<file path="config.mk">
export PLATFORM = ihp-sg13g2
export DESIGN_NAME = chrom_fitness_evaluator
export DESIGN_NICKNAME = d
export VERILOG_FILES = /design/src/rtl/ga_eval_pkg.sv /design/src/rtl/error_accumulator.sv /design/src/rtl/chrom_fitness_evaluator.sv
export SDC_FILE = /design/constraint.sdc
export NUM_CORES = 1
export LEC_CHECK = 0
export ABC_AREA = 1
export BUFFER_PORTS_ARGS = -buffer_cell sg13g2_buf_2
export CAP_MARGIN = 20
export CORE_AREA = 18 18 629 632
export DETAILED_ROUTE_END_ITERATION = 10
export DIE_AREA = 0 0 647 650
export GPL_TIMING_DRIVEN = 0
export PLACE_DENSITY = 0.3
export SLEW_MARGIN = 25
export SYNTH_ARGS = -nofsm -noshare
export SYNTH_HDL_FRONTEND = slang
export SYNTH_SLANG_ARGS = --single-unit
</file>
<file path="constraint.sdc">
create_clock -name clk -period 7.3 [get_ports clk]
set_clock_uncertainty 0.1 [all_clocks]
set_input_delay 1.095 -clock clk [delete_from_list [all_inputs] [get_ports clk]]
set_output_delay 1.095 -clock clk [all_outputs]
set_load 0.02 [all_outputs]
</file>
<file path="src/rtl/ga_eval_pkg.sv">
// ga_eval_pkg: shared sizes, evaluator state encoding and packed-word selectors.
package ga_eval_pkg;
    localparam int MAX_SEQ = 16;
    localparam int N_OUT   = 8;
    localparam int WORD_W  = 32;
    localparam int IDX_W   = $clog2(MAX_SEQ);
    localparam int CNT_W   = IDX_W + 1;

    typedef enum logic [2:0] {IDLE, APPLY, SAMPLE, DONE, RELEASE} state_t;

    function automatic logic [WORD_W-1:0] word_sel(input logic [MAX_SEQ*WORD_W-1:0] v,
                                                   input logic [IDX_W-1:0] i);
        return v[i*WORD_W +: WORD_W];
    endfunction

    function automatic logic [N_OUT-1:0] bits_sel(input logic [MAX_SEQ*WORD_W-1:0] v,
                                                  input logic [IDX_W-1:0] i);
        return v[i*WORD_W +: N_OUT];
    endfunction
endpackage

</file>
<file path="src/rtl/error_accumulator.sv">
// error_accumulator: N_OUT saturating mismatch counters, cleared at run start.
module error_accumulator
    import ga_eval_pkg::*;
(
    input  logic                    clk,
    input  logic                    reset,
    input  logic                    clear,
    input  logic                    enable,
    input  logic [N_OUT-1:0]        mismatch,
    output logic [N_OUT*WORD_W-1:0] sums
);
    logic [N_OUT-1:0][WORD_W-1:0] sum_q;

    assign sums = sum_q;

    always_ff @(posedge clk) begin
        if (reset || clear)
            sum_q <= '0;
        else if (enable)
            for (int k = 0; k < N_OUT; k++)
                if (mismatch[k] && !(&sum_q[k]))
                    sum_q[k] <= sum_q[k] + 1'b1;
    end
endmodule

</file>
<file path="src/rtl/chrom_fitness_evaluator.sv">
// chrom_fitness_evaluator: drives the candidate circuit with each test vector,
// scores masked output mismatches, and runs the start/done/feedback handshake.
module chrom_fitness_evaluator
    import ga_eval_pkg::*;
#(
    parameter int SETTLE_CYCLES = 4
) (
    input  logic                     clk,
    input  logic                     reset,
    input  logic                     start_processing_chrom,
    input  logic                     done_processing_feedback,
    input  logic [WORD_W-1:0]        sequences_to_process,
    input  logic [MAX_SEQ*WORD_W-1:0] input_sequence,
    input  logic [MAX_SEQ*WORD_W-1:0] expected_output,
    input  logic [MAX_SEQ*WORD_W-1:0] valid_output,
    input  logic [N_OUT-1:0]         circuit_out,
    output logic [WORD_W-1:0]        circuit_in,
    output logic                     ready_to_process,
    output logic                     done_processing_chrom,
    output logic [N_OUT*WORD_W-1:0]  error_sum
);
    state_t           state;
    logic [IDX_W-1:0] idx;
    logic [7:0]       settle;
    logic [CNT_W-1:0] n;
    logic             last;
    logic [N_OUT-1:0] mismatch;

    assign n = (sequences_to_process > WORD_W'(MAX_SEQ)) ? CNT_W'(MAX_SEQ)
                                                          : sequences_to_process[CNT_W-1:0];
    assign last     = ({1'b0, idx} == n - 1'b1);
    assign mismatch = (circuit_out ^ bits_sel(expected_output, idx)) & bits_sel(valid_output, idx);

    assign ready_to_process      = (state == IDLE);
    assign done_processing_chrom = (state == DONE);

    error_accumulator u_acc (
        .clk      (clk),
        .reset    (reset),
        .clear    (state == IDLE && start_processing_chrom),
        .enable   (state == SAMPLE),
        .mismatch (mismatch),
        .sums     (error_sum)
    );

    always_ff @(posedge clk) begin
        if (reset) begin
            state      <= IDLE;
            idx        <= '0;
            settle     <= '0;
            circuit_in <= '0;
        end else begin
            case (state)
                IDLE: if (start_processing_chrom) begin
                    idx    <= '0;
                    settle <= '0;
                    if (n == '0) begin
                        state <= DONE;
                    end else begin
                        circuit_in <= word_sel(input_sequence, '0);
                        state      <= APPLY;
                    end
                end
                APPLY: if (settle == 8'(SETTLE_CYCLES - 1)) begin
                    settle <= '0;
                    state  <= SAMPLE;
                end else begin
                    settle <= settle + 1'b1;
                end
                SAMPLE: if (last) begin
                    state <= DONE;
                end else begin
                    idx        <= idx + 1'b1;
                    circuit_in <= word_sel(input_sequence, idx + 1'b1);
                    state      <= APPLY;
                end
                DONE: if (done_processing_feedback) state <= RELEASE;
                // a start still held from the finished run must drop before re-arming
                RELEASE: if (!start_processing_chrom && !done_processing_feedback) state <= IDLE;
                default: state <= IDLE;
            endcase
        end
    end
endmodule

</file>
<file path="ihp-sg13g2_excerpts/config.mk">
# Excerpt of ihp-sg13g2/config.mk
# The design's config.mk overrides what is set with ?=.
export DONT_USE_CELLS += \
sg13g2_lgcp_1 \
sg13g2_sighold \
sg13g2_slgcp_1 \
sg13g2_dfrbp_2
export CORE_MARGIN ?= 17.5
export PLACE_DENSITY ?= 0.65
export MIN_ROUTING_LAYER    ?= Metal2
export MAX_ROUTING_LAYER    ?= Metal5
</file>
<file path="ihp-sg13g2_excerpts/tech.lef">
# Excerpt of ihp-sg13g2/lef/sg13g2_tech.lef
LAYER Metal1
  TYPE ROUTING ;
  DIRECTION HORIZONTAL ;
  PITCH 0.42 ;
  WIDTH 0.16 ;
END Metal1
LAYER Metal2
  TYPE ROUTING ;
  DIRECTION VERTICAL ;
  PITCH 0.48 ;
  WIDTH 0.20 ;
END Metal2
LAYER Metal3
  TYPE ROUTING ;
  DIRECTION HORIZONTAL ;
  PITCH 0.42 ;
  WIDTH 0.20 ;
END Metal3
LAYER Metal4
  TYPE ROUTING ;
  DIRECTION VERTICAL ;
  PITCH 0.48 ;
  WIDTH 0.20 ;
END Metal4
LAYER Metal5
  TYPE ROUTING ;
  DIRECTION HORIZONTAL ;
  PITCH 0.42 ;
  WIDTH 0.20 ;
END Metal5
# Excerpt of ihp-sg13g2/lef/sg13g2_stdcell.lef
SITE CoreSite
  CLASS CORE ;
  SIZE 0.48 BY 3.78 ;
END CoreSite
</file>
<file path="ihp-sg13g2_excerpts/setRC.tcl">
# Excerpt of ihp-sg13g2/setRC.tcl
# kohm/um and pF/um, for estimates until the routed wires are extracted.
set_layer_rc -layer Metal2 -resistance 2.53519E-03 -capacitance 1.69121E-04
set_layer_rc -layer Metal3 -resistance 1.54329E-03 -capacitance 1.82832E-04
set_layer_rc -layer Metal4 -resistance 6.31424E-04 -capacitance 1.66454E-04
set_layer_rc -layer Metal5 -resistance 6.84051E-04 -capacitance 8.57431E-05
set_wire_rc -signal -resistance 2.07259E-03 -capacitance 1.73072E-04
set_wire_rc -clock -resistance 2.48603E-03 -capacitance 1.44812E-04
</file>
<file path="ihp-sg13g2_excerpts/cells.lib">
/* Excerpt of the cell library that the flow read, with its values unchanged. It holds, for a
   selection of cell families, the type with the most instances after synthesis (run 1). Some cells
   of the worst setup path after layout (run 1) are included. Delay tables are given for some arcs
   of that path, cut to the rows and columns near its slews and loads. Of an arc's conditions, only
   those that set its delay on the path are kept. Other cells, attributes and tables are omitted. */
/* ihp-sg13g2/lib/sg13g2_stdcell_typ_1p20V_25C.lib */
library (sg13g2_stdcell_typ_1p20V_25C) {
  delay_model : table_lookup;
  capacitive_load_unit (1,pf);
  leakage_power_unit : "1pW";
  time_unit : "1ns";
  voltage_unit : "1V";
  input_threshold_pct_fall : 50;
  input_threshold_pct_rise : 50;
  nom_temperature : 25;
  nom_voltage : 1.2;
  output_threshold_pct_fall : 50;
  output_threshold_pct_rise : 50;
  slew_lower_threshold_pct_fall : 20;
  slew_lower_threshold_pct_rise : 20;
  slew_upper_threshold_pct_fall : 80;
  slew_upper_threshold_pct_rise : 80;
  operating_conditions (sg13g2_stdcell_typ_1p20V_25C) {
    process : 1;
    temperature : 25;
    voltage : 1.2;
  }
  lu_table_template (TIMING_DELAY_7x7ds1) {
    variable_1 : input_net_transition;
    variable_2 : total_output_net_capacitance;
  }
  cell (sg13g2_a21oi_1) {
    area : 9.072;
    cell_leakage_power : 114.477;
    pin (Y) {
      direction : "output";
      function : "!((A1*A2)+B1)";
    }
    pin (A1) {
      direction : "input";
      capacitance : 0.00301392;
      rise_capacitance : 0.00298592;
      fall_capacitance : 0.00304192;
    }
    pin (A2) {
      direction : "input";
      capacitance : 0.00304949;
      rise_capacitance : 0.00309582;
      fall_capacitance : 0.00300316;
    }
    pin (B1) {
      direction : "input";
      capacitance : 0.00287829;
      rise_capacitance : 0.0029488;
      fall_capacitance : 0.00280779;
    }
  }
  cell (sg13g2_a221oi_1) {
    area : 14.5152;
    pin (Y) {
      direction : "output";
      function : "!((A1*A2)+(B1*B2)+C1)";
      timing () {
        related_pin : "B1";
        timing_sense : negative_unate;
        timing_type : combinational;
        when : "(A1 * !A2 * B2 * !C1)";
        cell_rise (TIMING_DELAY_7x7ds1) {
          index_1 ("0.0966, 0.174");
          index_2 ("0.0234, 0.039");
          values ( \
            "0.32595, 0.464102", \
            "0.351917, 0.490416" \
          );
        }
      }
    }
    pin (A1) {
      direction : "input";
      capacitance : 0.00296655;
      rise_capacitance : 0.00294125;
      fall_capacitance : 0.00299185;
    }
    pin (A2) {
      direction : "input";
      capacitance : 0.00300247;
      rise_capacitance : 0.00305076;
      fall_capacitance : 0.00295419;
    }
    pin (B1) {
      direction : "input";
      capacitance : 0.00292453;
      rise_capacitance : 0.00291621;
      fall_capacitance : 0.00293285;
    }
    pin (B2) {
      direction : "input";
      capacitance : 0.00302059;
      rise_capacitance : 0.00308525;
      fall_capacitance : 0.00295594;
    }
    pin (C1) {
      direction : "input";
      capacitance : 0.0028559;
      rise_capacitance : 0.00293337;
      fall_capacitance : 0.00277843;
    }
  }
  cell (sg13g2_buf_2) {
    area : 9.072;
    pin (X) {
      direction : "output";
      function : "A";
      timing () {
        related_pin : "A";
        timing_sense : positive_unate;
        timing_type : combinational;
        cell_fall (TIMING_DELAY_7x7ds1) {
          index_1 ("0.0186, 0.0966");
          index_2 ("0.001, 0.0468");
          values ( \
            "0.0610477, 0.122568", \
            "0.0973287, 0.160149" \
          );
        }
      }
    }
    pin (A) {
      direction : "input";
      capacitance : 0.00261926;
      rise_capacitance : 0.002663;
      fall_capacitance : 0.00257552;
    }
  }
  cell (sg13g2_dfrbpq_1) {
    area : 48.9888;
    cell_leakage_power : 510.516;
    pin (Q) {
      direction : "output";
      function : "IQ";
    }
    pin (CLK) {
      direction : "input";
      capacitance : 0.00276968;
      rise_capacitance : 0.00296935;
      fall_capacitance : 0.00253673;
    }
    pin (D) {
      direction : "input";
      capacitance : 0.00141962;
      rise_capacitance : 0.00140953;
      fall_capacitance : 0.00142972;
    }
    pin (RESET_B) {
      direction : "input";
      capacitance : 0.00508666;
      rise_capacitance : 0.00509659;
      fall_capacitance : 0.00507838;
    }
    ff (IQ,IQN) {
      clear : "RESET_B'";
      clocked_on : "CLK";
      next_state : "D";
    }
  }
  cell (sg13g2_nand2_1) {
    area : 7.2576;
    cell_leakage_power : 81.2456;
    pin (Y) {
      direction : "output";
      function : "!(A*B)";
    }
    pin (A) {
      direction : "input";
      capacitance : 0.00288593;
      rise_capacitance : 0.00292764;
      fall_capacitance : 0.00284422;
    }
    pin (B) {
      direction : "input";
      capacitance : 0.00297812;
      rise_capacitance : 0.00309603;
      fall_capacitance : 0.0028602;
    }
  }
  cell (sg13g2_nand3_1) {
    area : 9.072;
    pin (Y) {
      direction : "output";
      function : "!(A*B*C)";
      timing () {
        related_pin : "A";
        timing_sense : negative_unate;
        timing_type : combinational;
        cell_fall (TIMING_DELAY_7x7ds1) {
          index_1 ("0.0966, 0.174");
          index_2 ("0.001, 0.0234");
          values ( \
            "0.0694206, 0.217081", \
            "0.0856332, 0.252329" \
          );
        }
      }
    }
    pin (A) {
      direction : "input";
      capacitance : 0.00287977;
      rise_capacitance : 0.00291574;
      fall_capacitance : 0.0028438;
    }
    pin (B) {
      direction : "input";
      capacitance : 0.00300949;
      rise_capacitance : 0.00311491;
      fall_capacitance : 0.00290407;
    }
    pin (C) {
      direction : "input";
      capacitance : 0.00297917;
      rise_capacitance : 0.00310025;
      fall_capacitance : 0.00285809;
    }
  }
  cell (sg13g2_nor2_1) {
    area : 7.2576;
    pin (Y) {
      direction : "output";
      function : "!(A+B)";
      timing () {
        related_pin : "A";
        timing_sense : negative_unate;
        timing_type : combinational;
        cell_rise (TIMING_DELAY_7x7ds1) {
          index_1 ("0.0186, 0.0966");
          index_2 ("0.001, 0.0234, 0.039");
          values ( \
            "0.0419479, 0.172917, 0.262696", \
            "0.0656106, 0.20404, 0.294121" \
          );
        }
      }
    }
    pin (A) {
      direction : "input";
      capacitance : 0.00304068;
      rise_capacitance : 0.00301218;
      fall_capacitance : 0.00306918;
    }
    pin (B) {
      direction : "input";
      capacitance : 0.00291906;
      rise_capacitance : 0.00299277;
      fall_capacitance : 0.00284534;
    }
  }
}
</file>
Cells and area after synthesis (run 1), for the excerpt's cell types
Cells by type
  nand2_1: count 366, area 2656.3 µm²
  a21oi_1: count 346, area 3138.9 µm²
  nand3_1: count 328, area 2975.6 µm²
  dfrbpq_1: count 303, area 14843.6 µm²
  nor2_1: count 234, area 1698.3 µm²
  buf_2: count 28, area 254.0 µm²
  a221oi_1: count 13, area 188.7 µm²
  types not in the excerpt (30): count 1276, area 11779.6 µm²
  all cells: count 2894, area 37535.0 µm²

Cell delays on the worst setup path of the routed design (run 1)
With extracted wires. A load is pins plus wire; the timer also models wire resistance, so a delay can differ from the table's value at that load.
Launch
  path type: reg-to-reg
  launch clock arrival: 0.3059 ns
Arcs
  dfrbpq_1: timing arc CLK -> Q, edge in and out rise -> fall, wire delay to the input 0.0000 ns, slew at the input 0.0250 ns, fanout 1, output load 0.0031 pF, arc delay 0.1626 ns
  buf_2: timing arc A -> X, edge in and out fall -> fall, wire delay to the input 0.0000 ns, slew at the input 0.0202 ns, fanout 6, output load 0.0266 pF, arc delay 0.0960 ns
  nor2_1: timing arc A -> Y, edge in and out fall -> rise, wire delay to the input 0.0004 ns, slew at the input 0.0524 ns, fanout 4, output load 0.0332 pF, arc delay 0.2422 ns
  buf_2: timing arc A -> X, edge in and out rise -> rise, wire delay to the input 0.0006 ns, slew at the input 0.2832 ns, fanout 3, output load 0.0278 pF, arc delay 0.1860 ns
  buf_1: timing arc A -> X, edge in and out rise -> rise, wire delay to the input 0.0008 ns, slew at the input 0.0727 ns, fanout 8, output load 0.1040 pF, arc delay 0.3591 ns
  buf_2: timing arc A -> X, edge in and out rise -> rise, wire delay to the input 0.0009 ns, slew at the input 0.4255 ns, fanout 3, output load 0.0986 pF, arc delay 0.3154 ns
  buf_1: timing arc A -> X, edge in and out rise -> rise, wire delay to the input 0.0012 ns, slew at the input 0.2079 ns, fanout 8, output load 0.1494 pF, arc delay 0.5133 ns
  buf_1: timing arc A -> X, edge in and out rise -> rise, wire delay to the input 0.0232 ns, slew at the input 0.6109 ns, fanout 3, output load 0.0797 pF, arc delay 0.3982 ns
  buf_1: timing arc A -> X, edge in and out rise -> rise, wire delay to the input 0.0011 ns, slew at the input 0.3287 ns, fanout 8, output load 0.1130 pF, arc delay 0.4490 ns
  buf_1: timing arc A -> X, edge in and out rise -> rise, wire delay to the input 0.0038 ns, slew at the input 0.4621 ns, fanout 3, output load 0.0784 pF, arc delay 0.3717 ns
  buf_1: timing arc A -> X, edge in and out rise -> rise, wire delay to the input 0.0003 ns, slew at the input 0.3231 ns, fanout 8, output load 0.1126 pF, arc delay 0.4428 ns
  a22oi_1: timing arc A1 -> Y, edge in and out rise -> fall, wire delay to the input 0.0134 ns, slew at the input 0.4590 ns, fanout 1, output load 0.0654 pF, arc delay 0.5289 ns
  nand3_1: timing arc A -> Y, edge in and out fall -> rise, wire delay to the input 0.0043 ns, slew at the input 0.4507 ns, fanout 1, output load 0.0041 pF, arc delay 0.1060 ns
  nand3_1: timing arc A -> Y, edge in and out rise -> fall, wire delay to the input 0.0000 ns, slew at the input 0.0990 ns, fanout 1, output load 0.0044 pF, arc delay 0.0927 ns
  a221oi_1: timing arc B1 -> Y, edge in and out fall -> rise, wire delay to the input 0.0000 ns, slew at the input 0.1123 ns, fanout 1, output load 0.0318 pF, arc delay 0.4045 ns
  buf_1: timing arc A -> X, edge in and out rise -> rise, wire delay to the input 0.0018 ns, slew at the input 0.4743 ns, fanout 4, output load 0.0196 pF, arc delay 0.2116 ns
  nand2_1: timing arc B -> Y, edge in and out rise -> fall, wire delay to the input 0.0003 ns, slew at the input 0.0942 ns, fanout 1, output load 0.0101 pF, arc delay 0.1013 ns
  buf_8: timing arc A -> X, edge in and out fall -> fall, wire delay to the input 0.0001 ns, slew at the input 0.0731 ns, fanout 2, output load 0.0196 pF, arc delay 0.0955 ns
  buf_1: timing arc A -> X, edge in and out fall -> fall, wire delay to the input 0.0003 ns, slew at the input 0.0245 ns, fanout 8, output load 0.0736 pF, arc delay 0.2204 ns
  inv_4: timing arc A -> Y, edge in and out fall -> rise, wire delay to the input 0.0001 ns, slew at the input 0.2312 ns, fanout 7, output load 0.0427 pF, arc delay 0.1030 ns
  buf_4: timing arc A -> X, edge in and out rise -> rise, wire delay to the input 0.0002 ns, slew at the input 0.0868 ns, fanout 3, output load 0.0429 pF, arc delay 0.1410 ns
  buf_1: timing arc A -> X, edge in and out rise -> rise, wire delay to the input 0.0001 ns, slew at the input 0.0591 ns, fanout 8, output load 0.0619 pF, arc delay 0.2390 ns
  a21oi_1: timing arc A1 -> Y, edge in and out rise -> fall, wire delay to the input 0.0004 ns, slew at the input 0.2561 ns, fanout 1, output load 0.0047 pF, arc delay 0.1239 ns
  nor2_1: timing arc A -> Y, edge in and out fall -> rise, wire delay to the input 0.0000 ns, slew at the input 0.0852 ns, fanout 1, output load 0.0023 pF, arc delay 0.0701 ns
At the end point
  data arrival time: 6.3335 ns
  data required time: 7.3904 ns
  path slack: 1.0569 ns

==> results of run 1 <==
## routing by layer
metal,vias to the layer above,GRT usage [%],routed length (µm)
Metal2,13356,17.3,127000
Metal4,152,0.302,8020
Metal3,782,18.8,174000
Metal1,13407,-,-
Metal5,-,0.414,3980
## path summary, 6_finish.rpt
path,endpoint,slack (ns),depth (start not counted),startpoint
min reg2reg,circuit_in[17]$_SDFFE_PP0P_,0.19,2,circuit_in[17]$_SDFFE_PP0P_
max,u_acc.sums[57]$_SDFFE_PP0P_,1.06,23,idx[0]$_SDFFE_PP0P_
max reg2reg,u_acc.sums[57]$_SDFFE_PP0P_,1.06,23,idx[0]$_SDFFE_PP0P_
min,circuit_in[17]$_SDFFE_PP0P_,0.19,2,circuit_in[17]$_SDFFE_PP0P_
## cell type report
class,instances,area [µm²],share of cell area [%]
clock buffer,50,2250,4.20
sequential,303,14800,27.7
inverter,231,1270,2.37
antenna,22,120,0.224
tie,303,2200,4.11
clock inverter,3,21.8,0.0407
timing repair buffer,1294,11400,21.3
multi-input combinational,2114,19500,36.3
buffer,245,1970,3.68
## flip-flops by register name, summed over array words and instances (netlist names)
register,cells
u_acc.sums,256
circuit_in,32
settle,8
idx,4
state,3
## layout by cell type (no fill, tap or decap), types with 17 or more instances in the layout
master               n
sg13g2_xnor2_1      41
sg13g2_nand2_1     366
sg13g2_nand3_1     328
sg13g2_buf_2      1128
sg13g2_nor2_1      234
sg13g2_a21oi_1     346
sg13g2_nor3_1      134
sg13g2_tiehi       303
sg13g2_xor2_1       19
sg13g2_dfrbpq_1    303
sg13g2_nor2b_1      53
sg13g2_antennanp    22
sg13g2_o21ai_1      87
sg13g2_and2_1       22
sg13g2_buf_16       49
sg13g2_inv_1       230
sg13g2_a22oi_1     322
sg13g2_nand4_1      50
sg13g2_nor4_1       17
sg13g2_buf_1       398
## power breakdown
part	internal (mW)	switching (mW)	total (mW)
Clock	0.990	0.628	1.64
Combinational	0.674	2.19	2.86
Sequential	2.36	0.0316	2.39
## cells by family after synthesis
family | Yosys count | synth area share [%]
AND/OR/NAND/NOR | 1280 | 29.0
AO/OA/AOI/OAI | 774 | 20.5
buffers and inverters | 476 | 8.63
flip-flops | 303 | 39.5
XOR/XNOR | 60 | 2.32
other | 1 | 0.0193
## worst register-to-register path, stage by stage, from the launching register on
cell	delay [ns]
sg13g2_dfrbpq_1	0.16
sg13g2_buf_2	0.10
sg13g2_nor2_1	0.24
sg13g2_buf_2	0.19
sg13g2_buf_1	0.36
sg13g2_buf_2	0.32
sg13g2_buf_1	0.51
sg13g2_buf_1	0.42
sg13g2_buf_1	0.45
sg13g2_buf_1	0.38
sg13g2_buf_1	0.44
sg13g2_a22oi_1	0.54
sg13g2_nand3_1	0.11
sg13g2_nand3_1	0.09
sg13g2_a221oi_1	0.40
sg13g2_buf_1	0.21
sg13g2_nand2_1	0.10
sg13g2_buf_8	0.10
sg13g2_buf_1	0.22
sg13g2_inv_4	0.10
sg13g2_buf_4	0.14
sg13g2_buf_1	0.24
sg13g2_a21oi_1	0.12
sg13g2_nor2_1	0.07
==> impl.org, run 1 <==
** Critical path
- Broken down by cell family, the worst path's largest delay share belongs to buffers and inverters.
- Worst Path Required :: approximately 7.4 ns
- The slowest stage of the critical path belongs to the cell sg13g2_a22oi_1.
- The largest single stage delay on the critical path is 0.53 ns.
- STA classifies the critical path startpoint as a flip-flop.
- Worst EP arrival :: 6.33 ns
- Maximum fanout encountered on the critical timing path :: 8
- Nature of the critical path endpoint :: flip-flop
- Category of the most critical setup path :: reg2reg
- Traced cell by cell, the critical path runs through buf_2 > nor2_1 > buf_2 > buf_1 > buf_2 > buf_1 > buf_1 > buf_1 > buf_1 > buf_1 > a22oi_1 > nand3_1 > nand3_1 > a221oi_1 > buf_1 > nand2_1 > buf_8 > buf_1 > inv_4 > buf_4 > buf_1 > a21oi_1 > nor2_1.
- Crit-path most repeated cell :: sg13g2_buf_1
- Count of buffering cells on the critical path with inverters included :: 15

** Synth
- Synth top cells by count :: sg13g2_nand2_1, sg13g2_a21oi_1, sg13g2_nand3_1, sg13g2_a22oi_1, sg13g2_dfrbpq_1
- Post-synth design cell area :: 0.0375 mm²
- The synthesized design devotes to its leading area cell type 39.5% of total area.
- The largest total area in the synthesized netlist belongs to sg13g2_dfrbpq_1.
- The cell count after synthesis came out at 2894.
- Main flop type after synthesis :: sg13g2_dfrbpq_1
- Yosys instantiated no cell more often than sg13g2_nand2_1.
- By area the synthesized netlist is led by sg13g2_dfrbpq_1, sg13g2_a22oi_1, sg13g2_a21oi_1.
- For this run, the number of Yosys warnings is 1.
- Part of the Yosys area used for sequential elements :: 39.5%
- The average instance in the mapped netlist occupies 13.0 µm².
- Count of different cell masters after synthesis :: 37
- Count of state elements after synthesis :: 303

** Placement
- HPWL after detailed placement :: 282000 µm
- The placed instances occupy a cell area of 0.0511 mm².
- Prior to clock tree synthesis, the placed netlist has a worst setup slack of 0.704 ns.
- RePlAce Congestion :: 0.646
- Buffers on Ports :: 1100
- Instance count after placement with tap cells included :: 4489

** Pwr
- Static Leakage :: 20100 nW
- Dividing total power by cell area gives a power density of 129 mW/mm².
- Highest ir drop seen on vdd :: 2.07 mV
- Overall power consumption after layout is estimated at around 6.9 mW.

** Timing
- Setup TNS after final layout :: 0 ns
- Final Max Tran Viols :: 0
- After layout, the worst setup slack is 1.06 ns.
- Actual slew at the worst max-slew pin :: 0.711 ns
- Ratio of final minimum period to clock period :: a little under nine tenths
- Maximum clock frequency :: 160 MHz
- Setup repair after global routing left no endpoint under its margin.
- Final Hold Fails :: 0
- Max-fanout violation count :: 4
- Final hold slack :: 0.191 ns
- Min cycle time layout :: 6.24 ns
- Slew margin rel. :: between 70% and 80%
- Setup violations remaining at the end of the flow were counted as 0.

** Floorplan
- Floorplan die width :: 647 µm
- Tap cell count :: 0
- The floorplan has 162 rows.
- Overall die area :: 0.421 mm²
- For this configuration, the core starts out at a cell density of roughly a tenth.
- Std-Cell Core Area :: between 0.3 and 0.4 mm²
- For this design the top-level I/O count stands at approximately 1900.
- The die is 650 µm tall.

** Routing
- DR WL/cell :: about 70 µm
- Once detail routing completed, the nets flagged for antenna violations numbered 0.
- Detailed routing inserted a total of 27697 vias.
- The first routing iteration left 1702 violations.
- After detailed routing, the number of vias per cell comes to 6.07.
- DR DRC count :: 0
- Routed WL :: ~310000 µm
- For this run, the detailed router's first-pass iteration total came to 7.

** Cells and area
- Area growth syn-to-layout :: 42.6%
- Share of the core filled with cells :: 14.3%
- Post-route design area :: 0.0535 mm²
- The post-route netlist has between 20% and 30% of its cells at a drive strength greater than 1.
- Finished Layout Cells :: 4565
- Layout Nets :: slightly above 6000
- Filler cells :: 28297

** CTS
- Source-to-sink clock delay at the later pin of the worst-skew pair :: 0.32 ns
- The H-tree was split into 3 levels.
- Buffers inserted to repair hold after CTS numbered 0.
- CTS Buf Count :: 48
- TritonCTS built the clock tree.
- Clock root buffer master :: sg13g2_buf_16
- Clock-pin slew was measured on the worst setup and hold paths at 0.03 ns.
- Post-CTS Resized :: 0
- The clock passes through at most 3 buffers.
- Total setup buffers inserted after CTS :: 0
- The clock drives 303 sinks.

** Flow run
- The tool flagged a number of max-cap violations equal to 0.

** Min path
- In this run the worst hold path is classified as reg2reg.

** Global route
- Total GRT Usage :: 9.25%
- Entering global routing, the biggest net connects 11 pins.
- Via count of the first global-routing pass :: approximately 29000
- Antenna violations before repair :: 81
- Global-route wire length before repair :: 381000 µm
- Global routing finished with a remaining overflow of 0.

** Status
- The flow ran to the end, but the final reports show violations.
- Failing checks :: max-fanout violations
Power figures use the tool's default switching activity.
==> run 2, diff against run 1 <==
- CORE_AREA: 18 18 629 632 -> 18 18 613 616
- DIE_AREA: 0 0 647 650 -> 0 0 631 634
- SYNTH_HIERARCHICAL: default -> 1
==> run 2 against run 1 <==
Sequential power about the same; register-to-register slack improved by 0.16 ns; the run still ends with max-fanout violations unresolved; via count increased by 7.2%.
==> impl.org, run 2 <==
** Global route
- Antenna violations before repair :: 85 (+4.9%)
- The maximum number of pins on one net before global-route repair came to 9 (-2).
- Via count of the first global-routing pass :: 30462 (+4.4%)
- Total GRT Usage :: 9.66% (+0.40 points)
- The remaining global-route overflow came to 0 (unchanged).
- The global-route wire length before repair is 383000 µm (+0.52%).

** Floorplan
- The area of the placeable core was 0.353 mm² (-5.6%).
- The overall die height was 634 µm (-2.5%).
- Overall die area :: 0.400 mm² (-4.9%)
- The width of the die was 631 µm (-2.5%).
- The starting density of the core is 11.4% (+1.3 points).
- The number of tapcells is 0 (unchanged).
- The row count came to 157 (-3.1%).
- The boundary pin count was 1870 (unchanged).

** Placement
- Instance count after placement with tap cells included :: 4779 (+6.5%)
- RePlAce Congestion :: 0.635 (-1.7%)
- HPWL after detailed placement :: 278000 µm (-1.5%)
- Buffers on Ports :: 1101 (+0.091%)

** Cells and area
- The number of standard cells in the final layout excluding fillers came to 4849 (+6.2%).
- Layout Nets :: 6409 (+4.7%)
- Area growth syn-to-layout :: 40.1%
- Flip-flop count of the largest register, all copies and words added :: 256 (unchanged)
- Most frequent standard cell in the layout excluding fill and tap cells :: sg13g2_buf_2
- Commonest non-fill, non-tap cells in the layout :: sg13g2_buf_2, sg13g2_nand2_1, sg13g2_buf_1
- The share of final-layout standard cells stronger than drive strength 1 came to 26.8% (-0.59 points).

** Critical path
- Grouping stages by cell kind, the critical path spends the most delay in buffers and inverters.
- The required time of the critical path is 7.36 ns (-0.03 ns).
- In this run the critical register-to-register path is launched from idx[1]$_SDFFE_PP0P_.
- Count of buffering cells on the critical path with inverters included :: 14 (-1)
- The maximum fanout encountered on the critical timing path was 8 (unchanged).
- The arrival time of data at the critical path endpoint is 6.15 ns (-0.18 ns).
- Levels on crit path :: 30 (+30%)
- The depth of the worst register-to-register path is 30 (+30%).
- In this run the critical register-to-register path is captured at u_acc/sums[218]$_SDFFE_PP0P_.
- STA classifies the critical path endpoint as a flip-flop.
- The slowest stage of the critical path is the sg13g2_buf_1 cell.
- The internal reg-to-reg setup slack came to 1.22 ns (+0.16 ns).
- Category of the most critical setup path :: reg2reg
- The delay of the slowest critical-path stage was 0.46 ns (-0.07 ns).
- Among the stages of the critical path, the cell type that occurs most often is sg13g2_buf_1.
- Critical Path Source Type :: flip-flop

** Routing
- The starting DRC count in detailed routing came to 2180 (+28%).
- The detailed-router iteration count before antenna repair is 7 (unchanged).
- The remaining design rule violation count came to 0 (unchanged).
- Metal4 routed WL :: 10000 µm (+25%)
- The average wire length per cell after detail routing came to 64.0 µm (-6.4%).
- The total number of vias is 29682 (+7.2%).
- The routed length on Metal3 is 169000 µm (-2.4%).
- Via density :: 6.12 (+0.89%)
- The detailed-route wire length is 310000 µm (-0.53%).
- Sum of routed wire segments on Metal2 :: 129000 µm (+1.9%)
- The antenna violation net count after detailed routing came to 0 (unchanged).

** CTS
- Source-to-sink clock delay at the later pin of the worst-skew pair :: 0.32 ns (about the same)
- The maximum buffer depth of the clock tree came to 3 (unchanged).
- TritonCTS clock tree :: done
- Total setup buffers inserted after CTS :: 0 (unchanged)
- The number of buffers created by CTS is 48 (unchanged).
- The number of H-tree levels was 3 (unchanged).
- Number of clock sinks seen by CTS :: 303 (unchanged)
- Clock root buffer master :: sg13g2_buf_16
- The number of hold buffers added after cts is 0 (unchanged).
- The post-CTS resize count was 0 (unchanged).
- The clock transition at the registers of the reported paths is 0.03 ns (about the same).

** Min path
- Path category of the worst min-delay check :: reg2reg
- The worst hold path terminates at u_acc/sums[67]$_SDFFE_PP0P_.
- Worst Hold Path Cells :: 2 (unchanged)
- In this run the most critical hold path is launched from u_acc/sums[67]$_SDFFE_PP0P_.

** Pwr
- The power density of the placed cells is 111 mW/mm² (-14%).
- The static power due to leakage was 18600 nW (-7.3%).
- The worst supply voltage drop on vdd was 1.47 mV (-29%).
- The power after layout is 6.24 mW (-9.4%).

** Synth
- The synthesized netlist cell count came to 3163 (+9.3%).
- Count of state elements after synthesis :: 303 (unchanged)
- The count of distinct cell types in the synthesized netlist is 35 (-5.4%).
- Cell taking the most area after synthesis :: sg13g2_dfrbpq_1
- By area the synthesized netlist is led by sg13g2_dfrbpq_1, sg13g2_nand2_1, sg13g2_nand3_1.
- The proportion of synthesized chip area in sequential cells came to 37.0% (-2.5 points).
- Synth top cells by count :: sg13g2_nand2_1, sg13g2_nor2_1, sg13g2_nand3_1, sg13g2_dfrbpq_1, sg13g2_a22oi_1
- Share of the synthesized area in the top cell type :: 37.0% (-2.5 points)
- Cell with the most instances after synthesis :: sg13g2_nand2_1
- The area of the mapped netlist came to 0.0401 mm² (+6.7%).
- The number of warnings reported in the yosys synthesis log was 4 (+3).
- The per-instance average area after synthesis was 12.7 µm² (-2.3%).
- Main flop type after synthesis :: sg13g2_dfrbpq_1

** Timing
- The transition time at the pin with the least slew margin came to 0.774 ns (+0.0631 ns).
- Final hold slack :: 0.200 ns (+0.00842 ns)
- Unrepaired setup endpoints after global routing :: false
- The final hold violation count is 0 (unchanged).
- The maximum clock frequency was 164 MHz (+2.6%).
- Slew margin rel. :: 69.1% (-2.5 points)
- Final-report setup violation count :: 0 (unchanged)
- The final critical-path required period is 6.08 ns (-0.160 ns).
- Setup TNS after final layout :: 0 ns (unchanged)
- The final-report max-slew violation count is 0 (unchanged).
- Max-fanout violation count :: 2 (-2)
- The share of the cycle needed by the critical path after routing was 83.3% (-2.2 points).

** Status
- Status :: finished, violations left
- The checks that failed: max-fanout violations.

** Flow run
- The max-capacitance violation count was 0 (unchanged).
-- run 2: cell count changes after synthesis, moves of 40 or more --
cell,previous run,this run
sg13g2_buf_1,205,149
sg13g2_nand4_1,50,174
sg13g2_nor3_1,134,94
sg13g2_a21oi_1,346,207
sg13g2_nand2_1,366,548
sg13g2_nor2_1,234,354
-- run 2: worst max-delay path by stage --
stage,startpoint,end
2_1_floorplan,expected_output[230],u_acc/sums[218]$_SDFFE_PP0P_
5_1_grt,idx[0]$_SDFFE_PP0P_,u_acc/sums[218]$_SDFFE_PP0P_
3_3_place_gp,idx[2]$_SDFFE_PP0P_,u_acc/sums[218]$_SDFFE_PP0P_
4_1_cts,idx[0]$_SDFFE_PP0P_,u_acc/sums[218]$_SDFFE_PP0P_
6_report,idx[1]$_SDFFE_PP0P_,u_acc/sums[218]$_SDFFE_PP0P_
3_5_place_dp,idx[0]$_SDFFE_PP0P_,u_acc/sums[20]$_SDFFE_PP0P_
-- run 2: where the power goes --
part           internal [mW]  switching (mW)
sequential              2.35          0.0399
clock                  0.982           0.637
combinational          0.610            1.60
-- run 2: kinds of logic after synthesis --
logic type      share of synthesized area (%)
other cells                            0.0362
buf+inv                                  8.44
flops                                    37.0
simple gates                             36.3
compound gates                           14.6
xor+xnor                                 3.51
-- run 2: worst register-to-register path: cells and delay by family, from the launching register on --
family                 cells  stage delay, ns
buffers and inverters     14            3.50
and+or+nand+nor           15            2.04
DFF                        1            0.17
AOI/OAI and AO/OA          1            0.12
-- run 2: area by class of cell --
class | instances | area [µm²]
Fill cell | 26599 | 297000
Multi-Input combinational cell | 2386 | 21800
Sequential cell | 303 | 14800
Timing Repair Buffer | 1315 | 11500
Clock buffer | 49 | 2220
Tie cell | 303 | 2200
Buffer | 227 | 2010
Inverter | 245 | 1370
Antenna cell | 15 | 81.6
Clock inverter | 6 | 38.1
-- run 2: metal layers --
layer	vias up	GRT usage, %	share of wire, %
Metal2	14243	18.7	42
Metal1	14270	-	-
Metal4	164	0.314	3.2
Metal5	-	0.439	0.69
Metal3	1005	19.0	55
-- run 2: stage by stage --
stage / instance area, µm² / worst slack, ns / util, %
finish: 56100 / 1.22 / 15.9
global route: 56100 / 0.557 / 15.9
CTS: 56100 / 0.965 / 15.9
detailed placement: 53800 / 0.957 / 15.2
global placement: 52200 / 2.38 / 14.8
floorplan: 42300 / 4.35 / -
==> run 3, diff against run 2 <==
- ABC_AREA: 1 -> 0
- CORE_AREA: 18 18 613 616 -> 18 18 625 628
- DIE_AREA: 0 0 631 634 -> 0 0 643 646
- PLACE_DENSITY: 0.3 -> 0.31
- clock period: 7.3 -> 5.43 ns (I/O delays scaled with it)
==> run 3 against run 2 <==
The run still ends with max-fanout violations unresolved; count of clock-buffer cells in the layout stayed put; power is 2.1% higher; die area is 3.8% higher; critical endpoint is now u_acc/sums[61]$_SDFFE_PP0P_; largest cell class unchanged.
==> impl.org, run 3 <==
** Status
- The run finished, with violations left.
- Failing checks :: max-fanout violations

** Floorplan
- The overall die height was 646 µm (+1.9%).
- Num ports :: 1870 (unchanged)
- Site Rows :: 161 (+2.5%)
- Overall die area :: 0.415 mm² (+3.8%)
- The width of the die came to 643 µm (+1.9%).
- The starting density of the core was 12.0% (+0.63 points).
- Std-Cell Core Area :: 0.369 mm² (+4.6%)
- The number of tapcells came to 0 (unchanged).

** Cells and area
- Most frequent standard cell in the layout excluding fill and tap cells :: sg13g2_buf_2
- Finished Layout Cells :: 4169 (-14%)
- Area growth syn-to-layout :: 35.0%
- Commonest non-fill, non-tap cells in the layout :: sg13g2_buf_2, sg13g2_buf_1, sg13g2_dfrbpq_1, sg13g2_tiehi, sg13g2_mux4_1
- Layout cell share with drive strength beyond 1 :: 34.4% (+7.6 points)
- The layout net count came to 5745 (-10%).
- The number of flip-flops under the largest register name came to 256 (unchanged).

** Timing
- Ratio of final minimum period to clock period :: 90.0% (+6.7 points)
- The final hold violation count was 0 (unchanged).
- Setup repair after global routing left no endpoint under its margin.
- The max-fanout violation count was 1 (-1).
- The final critical-path required period was 4.89 ns (-1.20 ns).
- The maximum clock frequency came to 205 MHz (+25%).
- Setup TNS after final layout :: 0 ns (unchanged)
- Final Max Tran Viols :: 0 (unchanged)
- The setup-violating endpoint count in the final report is 0 (unchanged).
- Slew margin rel. :: 66.8% (-2.4 points)
- The transition time at the pin with the least slew margin is 0.834 ns (+0.0593 ns).

** CTS
- H-tree level count :: 3 (unchanged)
- Clock root buffer master :: sg13g2_buf_16
- Clock slew seen by the registers of the worst setup and hold paths :: 0.03 ns (about the same)
- Total setup buffers inserted after CTS :: 0 (unchanged)
- Post-CTS Resized :: 3 (+3)
- CTS Buffer Depth :: 3 (unchanged)
- Number of clock sinks seen by CTS :: 303 (unchanged)
- The number of hold buffers added after cts came to 0 (unchanged).
- CTS Buf Count :: 47 (-2.1%)
- TritonCTS clock tree :: done
- Source-to-sink clock delay at the later pin of the worst-skew pair :: 0.30 ns (-0.02 ns)

** Global route
- The total track usage came to 7.99% (-1.7 points).
- The initial antenna violation count came to 32 (-62%).
- Via count of the first global-routing pass :: 27184 (-11%)
- Largest net degree at the start of global routing :: 9 (unchanged)
- Global-route wire length before repair :: 332000 µm (-13%)
- GRT Residual Overflow :: 0 (unchanged)

** Critical path
- Critical Path Source Type :: flip-flop
- For this design, the slowest cell found on the critical path is sg13g2_mux4_1.
- The critical path is of the reg2reg type.
- Count of buffering cells on the critical path with inverters included :: 14 (unchanged)
- Slowest cell delay on critical path :: 0.39 ns (-0.07 ns)
- The signal on the critical path passes through buf_2 > buf_4 > buf_1 > buf_2 > buf_2 > buf_8 > buf_2 > buf_4 > buf_2 > buf_2 > buf_1 > mux4_1 > mux4_1 > and2_1 > nand2_1 > nor2_1 > nand4_1 > buf_2 > buf_2 > buf_1 > or3_1 > a21oi_1.
- Dominant delay contributor by cell family on the critical path :: buffers and inverters
- The maximum fanout encountered on the critical timing path is 8 (unchanged).
- Worst Path Required :: 5.50 ns (-1.86 ns)
- Crit-path most repeated cell :: sg13g2_buf_2
- STA classifies the critical path endpoint as a flip-flop.
- Worst EP arrival :: 4.96 ns (-1.19 ns)

** Routing
- The detailed-route wire length came to 267000 µm (-14%).
- The remaining design rule violation count is 0 (unchanged).
- The detailed-router iteration count before antenna repair came to 5 (-2).
- The average wire length per cell after detail routing was 64.1 µm (+0.20%).
- Post-route antenna net violation count :: 0 (unchanged)
- Via density :: 6.40 (+4.5%)
- Via Count :: 26662 (-10%)
- Number of DRC violations after detailed-routing iteration 0 :: 1976 (-9.4%)

** Pwr
- Highest ir drop seen on vdd :: 2.59 mV (+76%)
- The static power due to leakage came to 19600 nW (+5.2%).
- The switching power of the nets was 1.50 mW (-34%).
- The combinational fraction of design power came to 17.6% (-18 points).
- The switching share of total power is 23.6% (-13 points).
- Power share of the sequential group :: 48.3% (+10 points)
- The power density of the placed cells came to 107 mW/mm² (-4.0%).
- Clock power share :: 34.1% (+7.9 points)
- The design internal power is 4.85 mW (+23%).

** Synth
- The number of storage elements in the synthesis netlist was 303 (unchanged).
- Post-Synthesis Mean Instance Area :: 17.2 µm² (+36%)
- Main flop type after synthesis :: sg13g2_dfrbpq_1
- Cell taking the most area after synthesis :: sg13g2_dfrbpq_1
- Count of different cell masters after synthesis :: 40 (+14%)
- The area of the mapped netlist is 0.0442 mm² (+10%).
- Cell with the most instances after synthesis :: sg13g2_dfrbpq_1
- Part of the Yosys area used for sequential elements :: 33.6% (-3.5 points)
- Mapped Cells :: 2573 (-19%)
- Ranked by instance count, the synthesized netlist is headed by sg13g2_dfrbpq_1, sg13g2_mux4_1, sg13g2_buf_1, sg13g2_a21oi_1, sg13g2_o21ai_1.
- Synthesis warning total :: 4 (unchanged)
- Share of the synthesized area in the top cell type :: 33.6% (-3.5 points)
- Dominant cells by area after synthesis :: sg13g2_dfrbpq_1, sg13g2_mux4_1, sg13g2_mux2_1

** Placement
- The number of I/O port buffers is 1097 (-0.36%).
- The HPWL after detailed placement is 237000 µm (-15%).
- RePlAce Congestion :: 0.688 (+8.3%)
- The count of placed standard cells including taps came to 4116 (-14%).

** Flow run
- The max-capacitance violation count was 0 (unchanged).

** Min path
- Path category of the worst min-delay check :: reg2reg
## run 3: through the flow
stage | power [mW] | worst slack (ns) | utilization [%] | instance area, µm² | hold WS, ns
after floorplan | 3.58 | 2.93 | - | 46400 | 0.188
after global placement | 4.19 | 1.27 | 15.3 | 56400 | 0.178
after detailed placement | 4.26 | -0.302 | 15.6 | 57400 | 0.179
after CTS | 6.45 | 0.0413 | 16.2 | 59700 | 0.188
after global routing | 6.61 | 0.0410 | 16.2 | 59700 | 0.200
final | 6.37 | 0.544 | 16.2 | 59700 | 0.190
## run 3: worst min-delay path: stages (launching register included)
cell and delay, ns:
sg13g2_dfrbpq_1 0.18, sg13g2_a21oi_2 0.04, sg13g2_nor3_1 0.03
## run 3: per-layer routing
layer | share of wire [%] | GRT usage (%) | vias to the layer above | wire length (µm)
Metal5 | 0.069 | 0 | - | 184
Metal4 | 4.7 | 0.724 | 22 | 12600
Metal3 | 45 | 13.0 | 773 | 120000
Metal2 | 50 | 18.8 | 13111 | 134000
Metal1 | - | - | 12756 | -
## run 3: cell type report
cell class | count | area (µm²)
diodes | 3 | 16.3
plain buffers | 372 | 3560
clock buffers | 49 | 2220
clock inverters | 1 | 5.44
fillers | 27142 | 310000
inverters | 74 | 405
multi-input cells | 1822 | 25400
flip-flops and latches | 303 | 14800
tie cells | 303 | 2200
repair buffers | 1242 | 11000
## run 3: kinds of logic (layout without fill, tap and decap cells)
kind of cell	count (synthesis)	count (layout)	synth area share [%]
AO/OA/AOI/OAI	387	387	8.45
XOR/XNOR	48	48	1.58
buffers and inverters	446	1738	8.96
flip-flops	303	303	33.6
multiplexers	342	342	23.7
other	2	306	0.0328
AND/OR/NAND/NOR	1045	1045	23.7
## run 3: final timing paths
kind	from	endpoint	slack, ns	cells past startpoint
worst max-delay path	idx[1]$_SDFFE_PP0P_	u_acc/sums[61]$_SDFFE_PP0P_	0.54	22
worst min-delay path	circuit_in[28]$_SDFFE_PP0P_	circuit_in[28]$_SDFFE_PP0P_	0.19	2
worst max register to register	idx[1]$_SDFFE_PP0P_	u_acc/sums[61]$_SDFFE_PP0P_	0.54	22
worst min register to register	circuit_in[28]$_SDFFE_PP0P_	circuit_in[28]$_SDFFE_PP0P_	0.19	2
## run 3: power groups by stage
stage | Combinational, mW | Clock [mW] | Sequential (mW)
after floorplan | 0.459 | 0 | 3.12
after global placement | 1.09 | 0 | 3.10
after detailed placement | 1.15 | 0 | 3.10
after CTS | 1.15 | 2.22 | 3.08
after global routing | 1.22 | 2.31 | 3.08
final | 1.12 | 2.17 | 3.08
